[src/rtl/hazard_fwd_unit.sv]
// hazard_fwd_unit
//   Hazard detection and forwarding controller for the 5-stage MIPS pipeline.
//   Keeps shadow EX/MEM/WB scoreboard entries alongside the datapath pipeline
//   registers and derives, combinationally from them and the ID instruction:
//     - ALU operand forward selects (00 regfile, 01 MEM ALU result, 10 WB data)
//     - a one-cycle load-use stall of PC and IF/ID with a bubble into ID/EX
//     - squash of younger instructions on a taken branch/jump resolved in EX
//
// Ports
//   clk, rst          clock; synchronous active-high reset
//   id_*              decoded ID instruction (valid, sources, use flags,
//                     write enable, destination, load flag)
//   ex_redirect       taken branch/jump in EX this cycle
//   stall, ex_bubble  hold PC/IF-ID, load NOP into ID/EX
//   flush             squash IF/ID (plus ID/EX when BR_FLUSH = 2)
//   fwd_a, fwd_b      ALU operand forward selects
//   stall_cnt         load-use stall cycles (HAZARD_PERF_EN builds only)
//   flush_cnt         redirects taken       (HAZARD_PERF_EN builds only)
//
// Build option
//   HAZARD_PERF_EN    define to build the saturating performance counters;
//                     otherwise both counter ports are tied to zero.

module hazard_fwd_unit #(
   parameter int unsigned DIR_SIZE_INTERNAL = 5,
   parameter int unsigned BR_FLUSH          = 2,
   parameter int unsigned CNT_WIDTH         = 16
) (
   input  logic                         clk,
   input  logic                         rst,
   input  logic                         id_valid,
   input  logic [DIR_SIZE_INTERNAL-1:0] id_rs,
   input  logic [DIR_SIZE_INTERNAL-1:0] id_rt,
   input  logic                         id_use_rs,
   input  logic                         id_use_rt,
   input  logic                         id_wr_en,
   input  logic [DIR_SIZE_INTERNAL-1:0] id_dest,
   input  logic                         id_is_load,
   input  logic                         ex_redirect,
   output logic                         stall,
   output logic                         ex_bubble,
   output logic                         flush,
   output logic [1:0]                   fwd_a,
   output logic [1:0]                   fwd_b,
   output logic [CNT_WIDTH-1:0]         stall_cnt,
   output logic [CNT_WIDTH-1:0]         flush_cnt
);

   localparam logic [1:0] ST_RUN      = 2'd0;
   localparam logic [1:0] ST_LU_STALL = 2'd1;
   localparam logic [1:0] ST_FLUSH    = 2'd2;

   // With a single-slot branch shadow the instruction in ID survives the
   // redirect (delay slot); with two slots it is squashed too.
   localparam logic SQUASH_ID = (BR_FLUSH >= 2);

   logic [1:0] state_q, state_d;

   // EX entry
   logic                         ex_valid_q, ex_valid_d;
   logic                         ex_wr_en_q, ex_wr_en_d;
   logic                         ex_is_load_q, ex_is_load_d;
   logic                         ex_use_rs_q, ex_use_rs_d;
   logic                         ex_use_rt_q, ex_use_rt_d;
   logic [DIR_SIZE_INTERNAL-1:0] ex_dest_q, ex_dest_d;
   logic [DIR_SIZE_INTERNAL-1:0] ex_rs_q, ex_rs_d;
   logic [DIR_SIZE_INTERNAL-1:0] ex_rt_q, ex_rt_d;
   // MEM entry
   logic                         mem_valid_q, mem_valid_d;
   logic                         mem_wr_en_q, mem_wr_en_d;
   logic                         mem_is_load_q, mem_is_load_d;
   logic [DIR_SIZE_INTERNAL-1:0] mem_dest_q, mem_dest_d;
   // WB entry
   logic                         wb_valid_q, wb_valid_d;
   logic                         wb_wr_en_q, wb_wr_en_d;
   logic [DIR_SIZE_INTERNAL-1:0] wb_dest_q, wb_dest_d;

   logic load_use, in_flush, flush_int, stall_int, squash_id, ex_take;
   logic mem_hit_a, mem_hit_b, wb_hit_a, wb_hit_b;
   logic load_fwd_hazard;

   always_comb begin
      load_use  = id_valid && ex_valid_q && ex_is_load_q && (ex_dest_q != '0) &&
                  ((id_use_rs && (id_rs == ex_dest_q)) ||
                   (id_use_rt && (id_rt == ex_dest_q)));
      in_flush  = (state_q == ST_FLUSH);
      // Redirect outranks load-use: the stalled consumer is being squashed.
      flush_int = !rst && (ex_redirect || in_flush);
      stall_int = !rst && load_use && !flush_int;
      squash_id = (ex_redirect && SQUASH_ID) || in_flush;
      ex_take   = id_valid && !stall_int && !squash_id;
   end

   assign stall     = stall_int;
   assign ex_bubble = stall_int;
   assign flush     = flush_int;

   // FLUSH only covers the extra shadow cycle, so with BR_FLUSH = 1 a
   // redirect returns straight to RUN.
   always_comb begin
      state_d = ST_RUN;
      if (ex_redirect)
         state_d = SQUASH_ID ? ST_FLUSH : ST_RUN;
      else if ((state_q == ST_RUN) && load_use)
         state_d = ST_LU_STALL;
   end

   always_comb begin
      ex_valid_d   = ex_take;
      ex_wr_en_d   = id_wr_en;
      ex_is_load_d = id_is_load;
      ex_use_rs_d  = id_use_rs;
      ex_use_rt_d  = id_use_rt;
      ex_dest_d    = id_dest;
      ex_rs_d      = id_rs;
      ex_rt_d      = id_rt;

      mem_valid_d   = ex_valid_q;
      mem_wr_en_d   = ex_wr_en_q;
      mem_is_load_d = ex_is_load_q;
      mem_dest_d    = ex_dest_q;

      wb_valid_d = mem_valid_q;
      wb_wr_en_d = mem_wr_en_q;
      wb_dest_d  = mem_dest_q;
   end

   always_ff @(posedge clk) begin
      if (rst) begin
         state_q       <= ST_RUN;
         ex_valid_q    <= 1'b0;
         ex_wr_en_q    <= 1'b0;
         ex_is_load_q  <= 1'b0;
         ex_use_rs_q   <= 1'b0;
         ex_use_rt_q   <= 1'b0;
         ex_dest_q     <= '0;
         ex_rs_q       <= '0;
         ex_rt_q       <= '0;
         mem_valid_q   <= 1'b0;
         mem_wr_en_q   <= 1'b0;
         mem_is_load_q <= 1'b0;
         mem_dest_q    <= '0;
         wb_valid_q    <= 1'b0;
         wb_wr_en_q    <= 1'b0;
         wb_dest_q     <= '0;
      end else begin
         state_q       <= state_d;
         ex_valid_q    <= ex_valid_d;
         ex_wr_en_q    <= ex_wr_en_d;
         ex_is_load_q  <= ex_is_load_d;
         ex_use_rs_q   <= ex_use_rs_d;
         ex_use_rt_q   <= ex_use_rt_d;
         ex_dest_q     <= ex_dest_d;
         ex_rs_q       <= ex_rs_d;
         ex_rt_q       <= ex_rt_d;
         mem_valid_q   <= mem_valid_d;
         mem_wr_en_q   <= mem_wr_en_d;
         mem_is_load_q <= mem_is_load_d;
         mem_dest_q    <= mem_dest_d;
         wb_valid_q    <= wb_valid_d;
         wb_wr_en_q    <= wb_wr_en_d;
         wb_dest_q     <= wb_dest_d;
      end
   end

   // Forwarding: register 0 never matches; MEM outranks WB (newest value).
   always_comb begin
      mem_hit_a = mem_valid_q && mem_wr_en_q && (mem_dest_q != '0) && (mem_dest_q == ex_rs_q);
      mem_hit_b = mem_valid_q && mem_wr_en_q && (mem_dest_q != '0) && (mem_dest_q == ex_rt_q);
      wb_hit_a  = wb_valid_q && wb_wr_en_q && (wb_dest_q != '0) && (wb_dest_q == ex_rs_q);
      wb_hit_b  = wb_valid_q && wb_wr_en_q && (wb_dest_q != '0) && (wb_dest_q == ex_rt_q);

      fwd_a = 2'b00;
      if (!rst && ex_valid_q && ex_use_rs_q) begin
         if (mem_hit_a && !mem_is_load_q) fwd_a = 2'b01;
         else if (wb_hit_a)               fwd_a = 2'b10;
      end
      fwd_b = 2'b00;
      if (!rst && ex_valid_q && ex_use_rt_q) begin
         if (mem_hit_b && !mem_is_load_q) fwd_b = 2'b01;
         else if (wb_hit_b)               fwd_b = 2'b10;
      end

      // A load still in MEM cannot supply data; the load-use stall keeps
      // its consumer out of EX, so this should never be seen.
      load_fwd_hazard = ex_valid_q && mem_is_load_q &&
                        ((ex_use_rs_q && mem_hit_a) || (ex_use_rt_q && mem_hit_b));
   end

`ifndef SYNTHESIS
   assert property (@(posedge clk) disable iff (rst) !load_fwd_hazard);
`endif

`ifdef HAZARD_PERF_EN
   logic [CNT_WIDTH-1:0] stall_cnt_q, stall_cnt_d;
   logic [CNT_WIDTH-1:0] flush_cnt_q, flush_cnt_d;
   logic                 flush_prev_q, flush_prev_d;

   // Counters saturate at all-ones; flush_cnt counts rising edges of flush.
   always_comb begin
      stall_cnt_d  = stall_cnt_q;
      flush_cnt_d  = flush_cnt_q;
      flush_prev_d = flush_int;
      if (stall_int && (stall_cnt_q != '1))
         stall_cnt_d = stall_cnt_q + CNT_WIDTH'(1);
      if (flush_int && !flush_prev_q && (flush_cnt_q != '1))
         flush_cnt_d = flush_cnt_q + CNT_WIDTH'(1);
   end

   always_ff @(posedge clk) begin
      if (rst) begin
         stall_cnt_q  <= '0;
         flush_cnt_q  <= '0;
         flush_prev_q <= 1'b0;
      end else begin
         stall_cnt_q  <= stall_cnt_d;
         flush_cnt_q  <= flush_cnt_d;
         flush_prev_q <= flush_prev_d;
      end
   end

   assign stall_cnt = stall_cnt_q;
   assign flush_cnt = flush_cnt_q;
`else
   assign stall_cnt = '0;
   assign flush_cnt = '0;
`endif

endmodule

[config.mk]
export PLATFORM = ihp-sg13g2
export DESIGN_NAME = hazard_fwd_unit
export DESIGN_NICKNAME = d
export VERILOG_FILES = /design/src/rtl/hazard_fwd_unit.sv
export SDC_FILE = /design/constraint.sdc
export NUM_CORES = 1
export LEC_CHECK = 0
export BUFFER_PORTS_ARGS = -buffer_cell sg13g2_buf_2
export CAP_MARGIN = 20
export CORE_ASPECT_RATIO = 0.9
export CORE_MARGIN = 20
export CORE_UTILIZATION = 45
export DETAILED_ROUTE_END_ITERATION = 10
export GPL_ROUTABILITY_DRIVEN = 0
export PLACE_DENSITY = 0.72
export SETUP_SLACK_MARGIN = 0.5
export SLEW_MARGIN = 10
export SYNTH_ARGS = -nofsm -noshare
export SYNTH_HDL_FRONTEND = slang
export SYNTH_SLANG_ARGS = --single-unit
export TNS_END_PERCENT = 50
[constraint.sdc]
create_clock -name clk -period 2.3 [get_ports clk]
set_clock_uncertainty 0.15 [all_clocks]
set_input_delay 0.345 -clock clk [delete_from_list [all_inputs] [get_ports clk]]
set_output_delay 0.345 -clock clk [all_outputs]
set_load 0.03 [all_outputs]
# [After elaboration in Yosys (flattened, before gate mapping)]
# Cells that the tools add are included.
[totals] ff_bits=37 output_inout_bits=39
[op_classes] n_reduce_logical=37 eq_ne=7 muxes=8
[op_table] cell="5-bit == test" n=6
[op_table] cell="1-bit logical AND" n=25
[op_table] cell="5-bit nonzero test" n=3
[op_table] cell="2-bit two-way mux" n=7
[op_table] cell="1-bit logical NOT" n=5
[op_table] cell="2-bit == test (second input constant)" n=1
[op_table] cell="2-bit logical NOT" n=1
[op_table] cell="1-bit logical OR" n=2
[op_table] cell="2-bit OR reduction" n=1
[op_table] cell="1-bit two-way mux" n=1

# [Longest topological paths before layout]
# Gate-level depths: netlist of the first run.
[depth] ltp_word=9 ltp_mapped=6 ltp_nobuf=5

# [Worst setup path after synthesis of the first run]
# No wires, ideal clock.
[synth_path] kind="input port to output port" from="input id_rt[3]" to="output stall" required_time_ns=1.805 t_arrival_ns=1.284 slack_ns=0.521 path_buffers=1 stages=6 path_cell_list="xor2_1 nor4_2 nand3_1 a21o_1 nor4_2 buf_1"
[synth_between] elab_chain_len=6
[synth_lines] item="start: declaration" line_no="33" rtl="input logic [DIR_SIZE_INTERNAL-1:0] id_rt,"
[synth_lines] item="5-bit == test" line_no="85" rtl="(id_use_rt && (id_rt == ex_dest_q)));"
[synth_lines] item="1-bit logical AND" line_no="85"
[synth_lines] item="1-bit logical OR" line_no="84" rtl="((id_use_rs && (id_rs == ex_dest_q)) ||"
[synth_lines] item="1-bit logical AND" line_no="83" rtl="load_use = id_valid && ex_valid_q && ex_is_load_q && (ex_dest_q != '0) &&"
[synth_lines] item="1-bit logical AND (2 in a row)" line_no="89" rtl="stall_int = !rst && load_use && !flush_int;"
[synth_lines] item="end: declaration" line_no="40" rtl="output logic stall,"
# No other way between the ends.

# [Worst setup path in the final report of the first run]
[layout_path] from="register ex_dest_q[4]" to="output stall"
[layout_between] elab_chain_len=6 word_cells_on_any_way=10 cone_classes="eq/ne: 2; reduce/logical: 8"
[layout_lines] item="start: declaration" line_no="65" rtl="logic [DIR_SIZE_INTERNAL-1:0] ex_dest_q, ex_dest_d;"
[layout_lines] item="start signal: assignment" line_no="153" rtl="ex_dest_q <= ex_dest_d;"
[layout_lines] item="5-bit == test (on tied branches)" line_no="84, 85"
[layout_lines] item="1-bit logical AND (on tied branches)" line_no="84, 85"
[layout_lines] item="1-bit logical OR" line_no="84"
[layout_lines] item="1-bit logical AND *" line_no="83"
[layout_lines] item="1-bit logical AND * (2 in a row)" line_no="89"
# Every way passes the cells marked *; elsewhere a longest branch is shown, timed or not.

==> impl_metrics.ini, run 1 <==
[cells_and_area]
nFillCells = 374
fin_area_um2 = 3930
multi_input_area_um2 = 1150
diodes = 0
final_cells = 254
regArea_um2 = 1820
area_growth_syn_to_layout_pct = 21.3
final_nets = 276
drive_gt1_share_pct = 17.7

[sta]
hold_viol = 0
min_period_ns = 1.73
setup-tns-final_ns = 0
grt_setup_unrepaired = yes
worst_slew_pin_slew_ns = 0.224
finalSetupViolCount = 0
holdWs_ns = 0.113
fin_crit_sh_pct = 75.2
relSlewSlack_pct = 91.1
fmaxAchievable_ghz = 0.578
slew_violations = 0
drv_fanout = 0

[die]
tap_cells = 0
rows = 20
die_area_um2 = 15600
start_util_pct = 48.1
io_pins = 62
die_y_um = 121
coreArea_um2 = 6750
die_w_um = 130

[logic_synthesis]
yosysSeqAreaShare_pct = 55.9
ys_top_cells_by_count = buf_1 (37), dfrbpq_1 (37), nor2b_1 (35)
synthDistinctLibCells = 22
synth_area_um2 = 3240
synthTopCellsByArea = dfrbpq_1 (56%), nor2b_1 (9.8%), xor2_1 (8.9%)
yosys_most_used_dff = dfrbpq_1
synthCells = 176
yosysTopAreaCellShare_pct = 55.9
ys_warn_count = 1
avgSynthCellArea_um2 = 18.4
synth_seq_cells = 37
yosys.area.top_type = dfrbpq_1

[setup_path]
crit_path_frequent_cell = nor4_2
worstPathArrival_ns = 1.23
crit_required_ns = 1.80
cp-start-kind = register
crit_chain = xor2_1 > nor4_2 > nand3_1 > a21o_1 > nor4_2 > buf_2
path_class = reg -> out
worstPathMaxFanout = 4
slowest_delay_ns = 0.21
cp-end-kind = primary output
cpMaxStageDelayCell = dfrbpq_1

[hold_path]
hp-class = reg -> reg

[detailed_routing]
routed-wl-metal4_um = 4
detail_route.first_pass.iterations = 3
drc = 0
drt_iter0_drc = 62
metal3_wirelength_mm = 2.51
drt-total-wl_mm = 5.21
routedWlPerCell_um = 20.5
vias = 1098
antenna_left = 0
via_per_inst = 4.32
wl_metal2_mm = 2.70

[global_routing]
antenna_found_initial = 0
grt_max_degree = 9
grt_usage_pct = 4.80
overflow = 0
grt_pass1_wl_mm = 7.83
grt_pass1_vias = 1211

[place]
io_buffer_count = 29
place_inst = 241
postPlaceCellArea_um2 = 3770
dp_hpwl_mm = 4.34

[power]
total_power_w = 0.00131
powerDensity_nw_per_um2 = 334
leakage_nw = 189
ir_drop_mv = 2.07

[clock_tree]
htree_levels = 3
cts-root-buf = buf_4
cts_buffer_depth = 2
clkSinkCount = 37
clkTransAtPathRegs_ns = 0.04
clk_latency_ns = 0.22
numCtsBuffers = 9
cts_tree = done
postCtsHoldBufs = 0

[flow_run]
maxCapViolations = 0

[status]
status = finished clean
## what timing repair did
| action | CTS | global route |
|---|---|---|
| setup buffers | 0 | 1 |
| endpoints found under the setup margin | 0 | 4 |
| gates resized for setup | 0 | 3 |
## area by class of cell
type | count | area share [%]
sequential | 37 | 46.2
inverter | 1 | 0.138
multi-input combinational | 99 | 29.2
tie | 69 | 12.7
clock buffer | 9 | 3.32
clock inverter | 3 | 0.415
timing repair buffer | 36 | 7.98
## metrics by stage
stage	worst slack (ns)	util (%)
finish	0.571	58.3
global route	0.492	58.3
CTS	0.545	58.0
detailed placement	0.590	55.8
global placement	0.615	55.8
floorplan	0.521	-
## flip-flops by register name, indices dropped and copies added, names as in the netlist
name	flops
ex_use_rt_q	1
mem_valid_q	1
mem_is_load_q	1
wb_dest_q	5
ex_is_load_q	1
state_q	2
ex_rs_q	5
ex_dest_q	5
wb_valid_q	1
ex_use_rs_q	1
mem_dest_q	5
ex_rt_q	5
wb_wr_en_q	1
ex_valid_q	1
ex_wr_en_q	1
mem_wr_en_q	1
## kinds of logic after synthesis
kind of cell / after synthesis / synth area share [%]
flip-flops: 37 / 55.9
other: 2 / 0.447
buffers and inverters: 38 / 8.45
AND/OR/NAND/NOR: 67 / 21.1
XOR/XNOR: 30 / 13.4
AO/OA/AOI/OAI: 2 / 0.671
## final timing paths
kind                           start                endpoint  slack [ns]  cells past startpoint
min reg2reg    ex_wr_en_q$_SDFF_PP0_  mem_wr_en_q$_SDFF_PP0_        0.11                      1
min            ex_wr_en_q$_SDFF_PP0_  mem_wr_en_q$_SDFF_PP0_        0.11                      1
max reg2reg  ex_dest_q[4]$_SDFF_PP0_   state_q[0]$_SDFF_PP0_        1.18                      6
max          ex_dest_q[4]$_SDFF_PP0_                   stall        0.57                      6
## power by group
group          switching (W)  internal, W
clock               0.000142     0.000147
sequential         0.0000137     0.000896
combinational      0.0000693    0.0000432
## layout by cell type (no fill, tap or decap), types with 2 or more instances in the layout
master	instances
tiehi	37
nor2b_1	35
dfrbpq_1	35
tielo	32
buf_2	29
xor2_1	20
xnor2_1	10
buf_4	9
buf_1	7
nor4_1	6
inv_1	4
nand4_1	4
and3_1	3
nor2_1	3
nor4_2	3
nand3_1	3
nor3_1	3
nand2b_1	2
dfrbpq_2	2
## layer usage
metal / up-vias / global-route usage, % / share of wire (%)
Metal1: 652 / - / -
Metal2: 444 / 11.0 / 52
Metal3: 2 / 8.45 / 48
Metal4: 0 / 0 / 0.077
Metal5: - / 0 / 0
## critical path, delay by kind of cell, from the launching register on
| kind | cells | cell delay, ns |
|---|---|---|
| XOR/XNOR | 1 | 0.12 |
| flip-flops | 1 | 0.21 |
| AO/OA/AOI/OAI | 1 | 0.16 |
| buffers and inverters | 1 | 0.16 |
| AND/OR/NAND/NOR | 3 | 0.37 |
Note: power is estimated with default switching activity, not from simulation.
==> run 2: changes to the inputs <==
--- a/config.mk
+++ b/config.mk
@@ -12,7 +12,7 @@
 export CORE_UTILIZATION = 45
 export DETAILED_ROUTE_END_ITERATION = 10
 export GPL_ROUTABILITY_DRIVEN = 0
-export PLACE_DENSITY = 0.72
+export PLACE_DENSITY = 0.75
 export SETUP_SLACK_MARGIN = 0.5
 export SLEW_MARGIN = 10
 export SYNTH_ARGS = -nofsm -noshare
==> constraint.sdc (replaced) <==
create_clock -name clk -period 1.5 [get_ports clk]
set_clock_uncertainty 0.15 [all_clocks]
set_input_delay 0.225 -clock clk [delete_from_list [all_inputs] [get_ports clk]]
set_output_delay 0.225 -clock clk [all_outputs]
set_load 0.03 [all_outputs]
==> impl_metrics.ini, run 2 (synthesis results as in run 1) <==
[sta]
slew_violations = 0
grt_setup_unrepaired = yes
worst_slew_pin_slew_ns = 0.166
finalSetupViolCount = 3
relSlewSlack_pct = 93.4
fmaxAchievable_ghz = 0.624
setup-tns-final_ns = -0.205
min_period_ns = 1.60
fin_ws_ns = -0.102
hold_viol = 0
fin_crit_sh_pct = 107
drv_fanout = 0

[place]
io_buffer_count = 29
dp_hpwl_mm = 4.45

[clock_tree]
cts_buffer_depth = 2
htree_levels = 3
cts-root-buf = buf_4
clk_latency_ns = 0.22
clkTransAtPathRegs_ns = 0.04
clkSinkCount = 37
numCtsBuffers = 9
cts_tree = done

[setup_path]
r2r_setup_slack_ns = 0.37
crit_required_ns = 1.12
worstPathMaxFanout = 4
path_class = reg -> out
worstPathArrival_ns = 1.23
crit_chain = xor2_1 > nor4_2 > nand3_1 > a21o_1 > nor4_2 > buf_2
cp-start-kind = register
r2r_cells = 6
crit_path_frequent_cell = nor4_2
slowest_delay_ns = 0.21
cpMaxStageDelayCell = dfrbpq_2
cp-end-kind = primary output

[detailed_routing]
detail_route.first_pass.iterations = 4
via_per_inst = 4.36
routedWlPerCell_um = 20.9
drc = 0
drt_iter0_drc = 60
drt-total-wl_mm = 5.78
vias = 1202
antenna_left = 0

[die]
tap_cells = 0
start_util_pct = 48.1
die_area_um2 = 15600
rows = 20
io_pins = 62
die_w_um = 130
coreArea_um2 = 6750
die_y_um = 121

[power]
total_power_w = 0.00204
ir_drop_mv = 1.47
leakage_nw = 175
powerDensity_nw_per_um2 = 471

[cells_and_area]
area_growth_syn_to_layout_pct = 33.7
layout_common_cells = tiehi (37), nor2b_1 (34), tielo (32)
final_nets = 298
layout_commonest_cell = tiehi
drive_gt1_share_pct = 24.3
diodes = 0

[flow_run]
maxCapViolations = 0

[status]
violations = negative setup slack
status = finished with violations

[global_routing]
grt_pass1_vias = 1239
overflow = 0
grt_max_degree = 9
antenna_found_initial = 0
grt_pass1_wl_mm = 8.03
grt_usage_pct = 5.05

[hold_path]
hp-class = in -> reg
worstHoldPathCells = 2
run 2: worst paths after layout:
kind,startpoint,to
hold / removal,id_rs[0],ex_rs_q[0]$_SDFF_PP0_
setup / recovery,ex_dest_q[4]$_SDFF_PP0_,ex_bubble
setup reg to reg,ex_dest_q[4]$_SDFF_PP0_,state_q[0]$_SDFF_PP0_
hold reg to reg,ex_wr_en_q$_SDFF_PP0_,mem_wr_en_q$_SDFF_PP0_
run 2: area by class of cell:
class                   count  area, µm²
inverters                   1       5.44
flip-flops and latches     37       1840
multi-input cells          99       1210
fillers                   343       2410
clock buffers               9        131
tie cells                  69        501
clock inverters             3       16.3
repair buffers             58        640
run 2: power breakdown:
| group | internal, W | switching [W] | total (W) |
|---|---|---|---|
| Sequential | 0.00138 | 0.0000211 | 0.00140 |
| Clock | 0.000225 | 0.000212 | 0.000438 |
| Combinational | 0.0000918 | 0.000114 | 0.000206 |
run 2: critical path, delay by kind of cell (launching register included):
family	cells	cell delay, ns
flops	1	0.21
buf+inv	1	0.15
xor+xnor	1	0.11
compound gates	1	0.16
simple gates	3	0.37
run 2: repair_timing:
| action | CTS | global route |
|---|---|---|
| endpoints found under the setup margin | 9 | 9 |
| pin swaps | 14 | 18 |
| hold buffers | 7 | 6 |
| setup buffers | 3 | 7 |
| resized for setup | 20 | 9 |
| endpoints found under the hold margin | 7 | 6 |
run 2: metrics by stage:
step,setup WS (ns),utilization (%),hold slack [ns],cells,cell area [µm²]
after floorplan,-0.0296,-,0.0964,243,3740
after global placement,0.0519,56.0,0.0983,241,3780
after detailed placement,0.0312,56.0,0.0992,241,3780
after CTS,-0.112,61.4,0.00295,263,4140
after global routing,-0.187,64.2,0.000768,276,4340
final,-0.102,64.2,0.0209,276,4340
run 2: layer usage:
| layer | vias up | part of all wire [%] | track usage [%] | routed length (µm) |
|---|---|---|---|---|
| Metal2 | 497 | 57 | 12.7 | 3280 |
| Metal4 | 0 | 0.22 | 0 | 13 |
| Metal3 | 6 | 43 | 8.05 | 2480 |
| Metal5 | - | 0 | 0 | 0 |
| Metal1 | 699 | - | - | - |
==> run 3: changes to the inputs <==
--- a/config.mk
+++ b/config.mk
@@ -5,6 +5,7 @@
 export SDC_FILE = /design/constraint.sdc
 export NUM_CORES = 1
 export LEC_CHECK = 0
+export ABC_CLOCK_PERIOD_IN_PS = 1500
 export BUFFER_PORTS_ARGS = -buffer_cell sg13g2_buf_2
 export CAP_MARGIN = 20
 export CORE_ASPECT_RATIO = 0.9
@@ -13,6 +14,7 @@
 export DETAILED_ROUTE_END_ITERATION = 10
 export GPL_ROUTABILITY_DRIVEN = 0
 export PLACE_DENSITY = 0.75
+export RECOVER_POWER = 25
 export SETUP_SLACK_MARGIN = 0.5
 export SLEW_MARGIN = 10
 export SYNTH_ARGS = -nofsm -noshare
==> impl_metrics.ini, run 3 (synthesis results as in run 1) <==
[status]
status = finished with violations
violations = negative setup slack

[place]
dp_hpwl_mm = 4.45
io_buffer_count = 29

[clock_tree]
cts-root-buf = buf_4
cts_tree = done
cts_buffer_depth = 2
clkTransAtPathRegs_ns = 0.04
clk_latency_ns = 0.22
numCtsBuffers = 9
clkSinkCount = 37
htree_levels = 3

[sta]
fin_crit_sh_pct = 107
hold_viol = 0
fmaxAchievable_ghz = 0.624
drv_fanout = 0
min_period_ns = 1.60
holdWs_ns = 0.0209
slew_violations = 0
fin_ws_ns = -0.102
grt_setup_unrepaired = yes
worst_slew_pin_slew_ns = 0.166
relSlewSlack_pct = 93.4
finalSetupViolCount = 3

[detailed_routing]
via_per_inst = 4.35
vias = 1201
drt-total-wl_mm = 5.78
routed-wl-metal4_um = 13
drt_iter0_drc = 60
routedWlPerCell_um = 20.9
antenna_left = 0
wl_metal2_mm = 3.28
detail_route.first_pass.iterations = 4
metal3_wirelength_mm = 2.48
drc = 0

[global_routing]
grt_pass1_wl_mm = 8.03
grt_max_degree = 9
grt_pass1_vias = 1239
overflow = 0
antenna_found_initial = 0
grt_usage_pct = 5.05

[setup_path]
worstPathArrival_ns = 1.23
r2r_start = ex_dest_q[4]$_SDFF_PP0_
worstPathMaxFanout = 4
critPathLaunch = ex_dest_q[4]$_SDFF_PP0_
rr_endpoint = state_q[0]$_SDFF_PP0_
cp-end-kind = primary output
path_class = reg -> out
r2r_cells = 6
r2r_setup_slack_ns = 0.37
cp-start-kind = register
setup.worst_path.end = ex_bubble
crit_required_ns = 1.12

[power]
powerDensity_nw_per_um2 = 472
total_power_w = 0.00204
leakage_nw = 175
ir_drop_mv = 1.47

[die]
coreArea_um2 = 6750
tap_cells = 0
die_y_um = 121
die_area_um2 = 15600
rows = 20
die_w_um = 130
io_pins = 62
start_util_pct = 48.1

[cells_and_area]
diodes = 0
drive_gt1_share_pct = 23.6
area_growth_syn_to_layout_pct = 33.6
layout_common_cells = tiehi (37), nor2b_1 (34), tielo (32)
final_nets = 298
layout_commonest_cell = tiehi

[flow_run]
maxCapViolations = 0

[hold_path]
hp-class = in -> reg
## run 3: cell count changes in the layout (fill, tap and decap cells not counted)
cell and delta:
buf_2 -2, buf_1 +2
## run 3: critical path: stages (launching register included)
cell and delay, ns:
dfrbpq_2 0.21, xor2_1 0.11, nor4_2 0.15, nand3_1 0.10, a21o_1 0.16, nor4_2 0.12
buf_2 0.15
## run 3: metal layers
layer / up-vias / share of wire, % / GRT usage, %
Metal5: - / 0 / 0
Metal4: 0 / 0.23 / 0
Metal3: 6 / 43 / 8.05
Metal1: 699 / - / -
Metal2: 496 / 57 / 12.7
## run 3: layout make-up
class	count	area (µm²)
fill	343	2420
inverter	1	5.44
timing repair buffer	58	637
tie	69	501
sequential	37	1840
multi-input combinational	99	1210
clock buffer	9	131
clock inverter	3	16.3
## run 3: metrics by stage
| stage | setup TNS (ns) | worst slack, ns | utilization [%] | area [µm²] | cells |
|---|---|---|---|---|---|
| floorplan | -0.0296 | -0.0296 | - | 3740 | 243 |
| global placement | 0 | 0.0519 | 56.0 | 3780 | 241 |
| detailed placement | 0 | 0.0312 | 56.0 | 3780 | 241 |
| CTS | -0.273 | -0.112 | 61.4 | 4140 | 263 |
| global route | -0.591 | -0.187 | 64.2 | 4330 | 276 |
| finish | -0.205 | -0.102 | 64.2 | 4330 | 276 |
## run 3: how the worst min path moves through the flow
stage	startpoint	endpoint	slack, ns	cells after the start
2_1_floorplan	ex_wr_en_q$_SDFF_PP0_	mem_wr_en_q$_SDFF_PP0_	0.1	1
3_3_place_gp	ex_wr_en_q$_SDFF_PP0_	mem_wr_en_q$_SDFF_PP0_	0.1	1
3_5_place_dp	ex_wr_en_q$_SDFF_PP0_	mem_wr_en_q$_SDFF_PP0_	0.1	1
4_1_cts	rst	ex_wr_en_q$_SDFF_PP0_	0.003	2
5_1_grt	id_valid	ex_valid_q$_SDFF_PP0_	0.0008	2
6_report	id_rs[0]	ex_rs_q[0]$_SDFF_PP0_	0.02	2
## run 3: where the power goes
| part | switching [W] | internal [W] |
|---|---|---|
| registers | 0.0000212 | 0.00138 |
| clock network | 0.000212 | 0.000225 |
| logic | 0.000114 | 0.0000912 |
| total | 0.000348 | 0.00170 |
## run 3: what timing repair did
action                                  CTS  global route
endpoints found under the setup margin    9             9
setup buffers                             3             7
endpoints found under the hold margin     7             6
resized for setup                        20             9
pin swaps                                14            18
hold buffers                              7             6
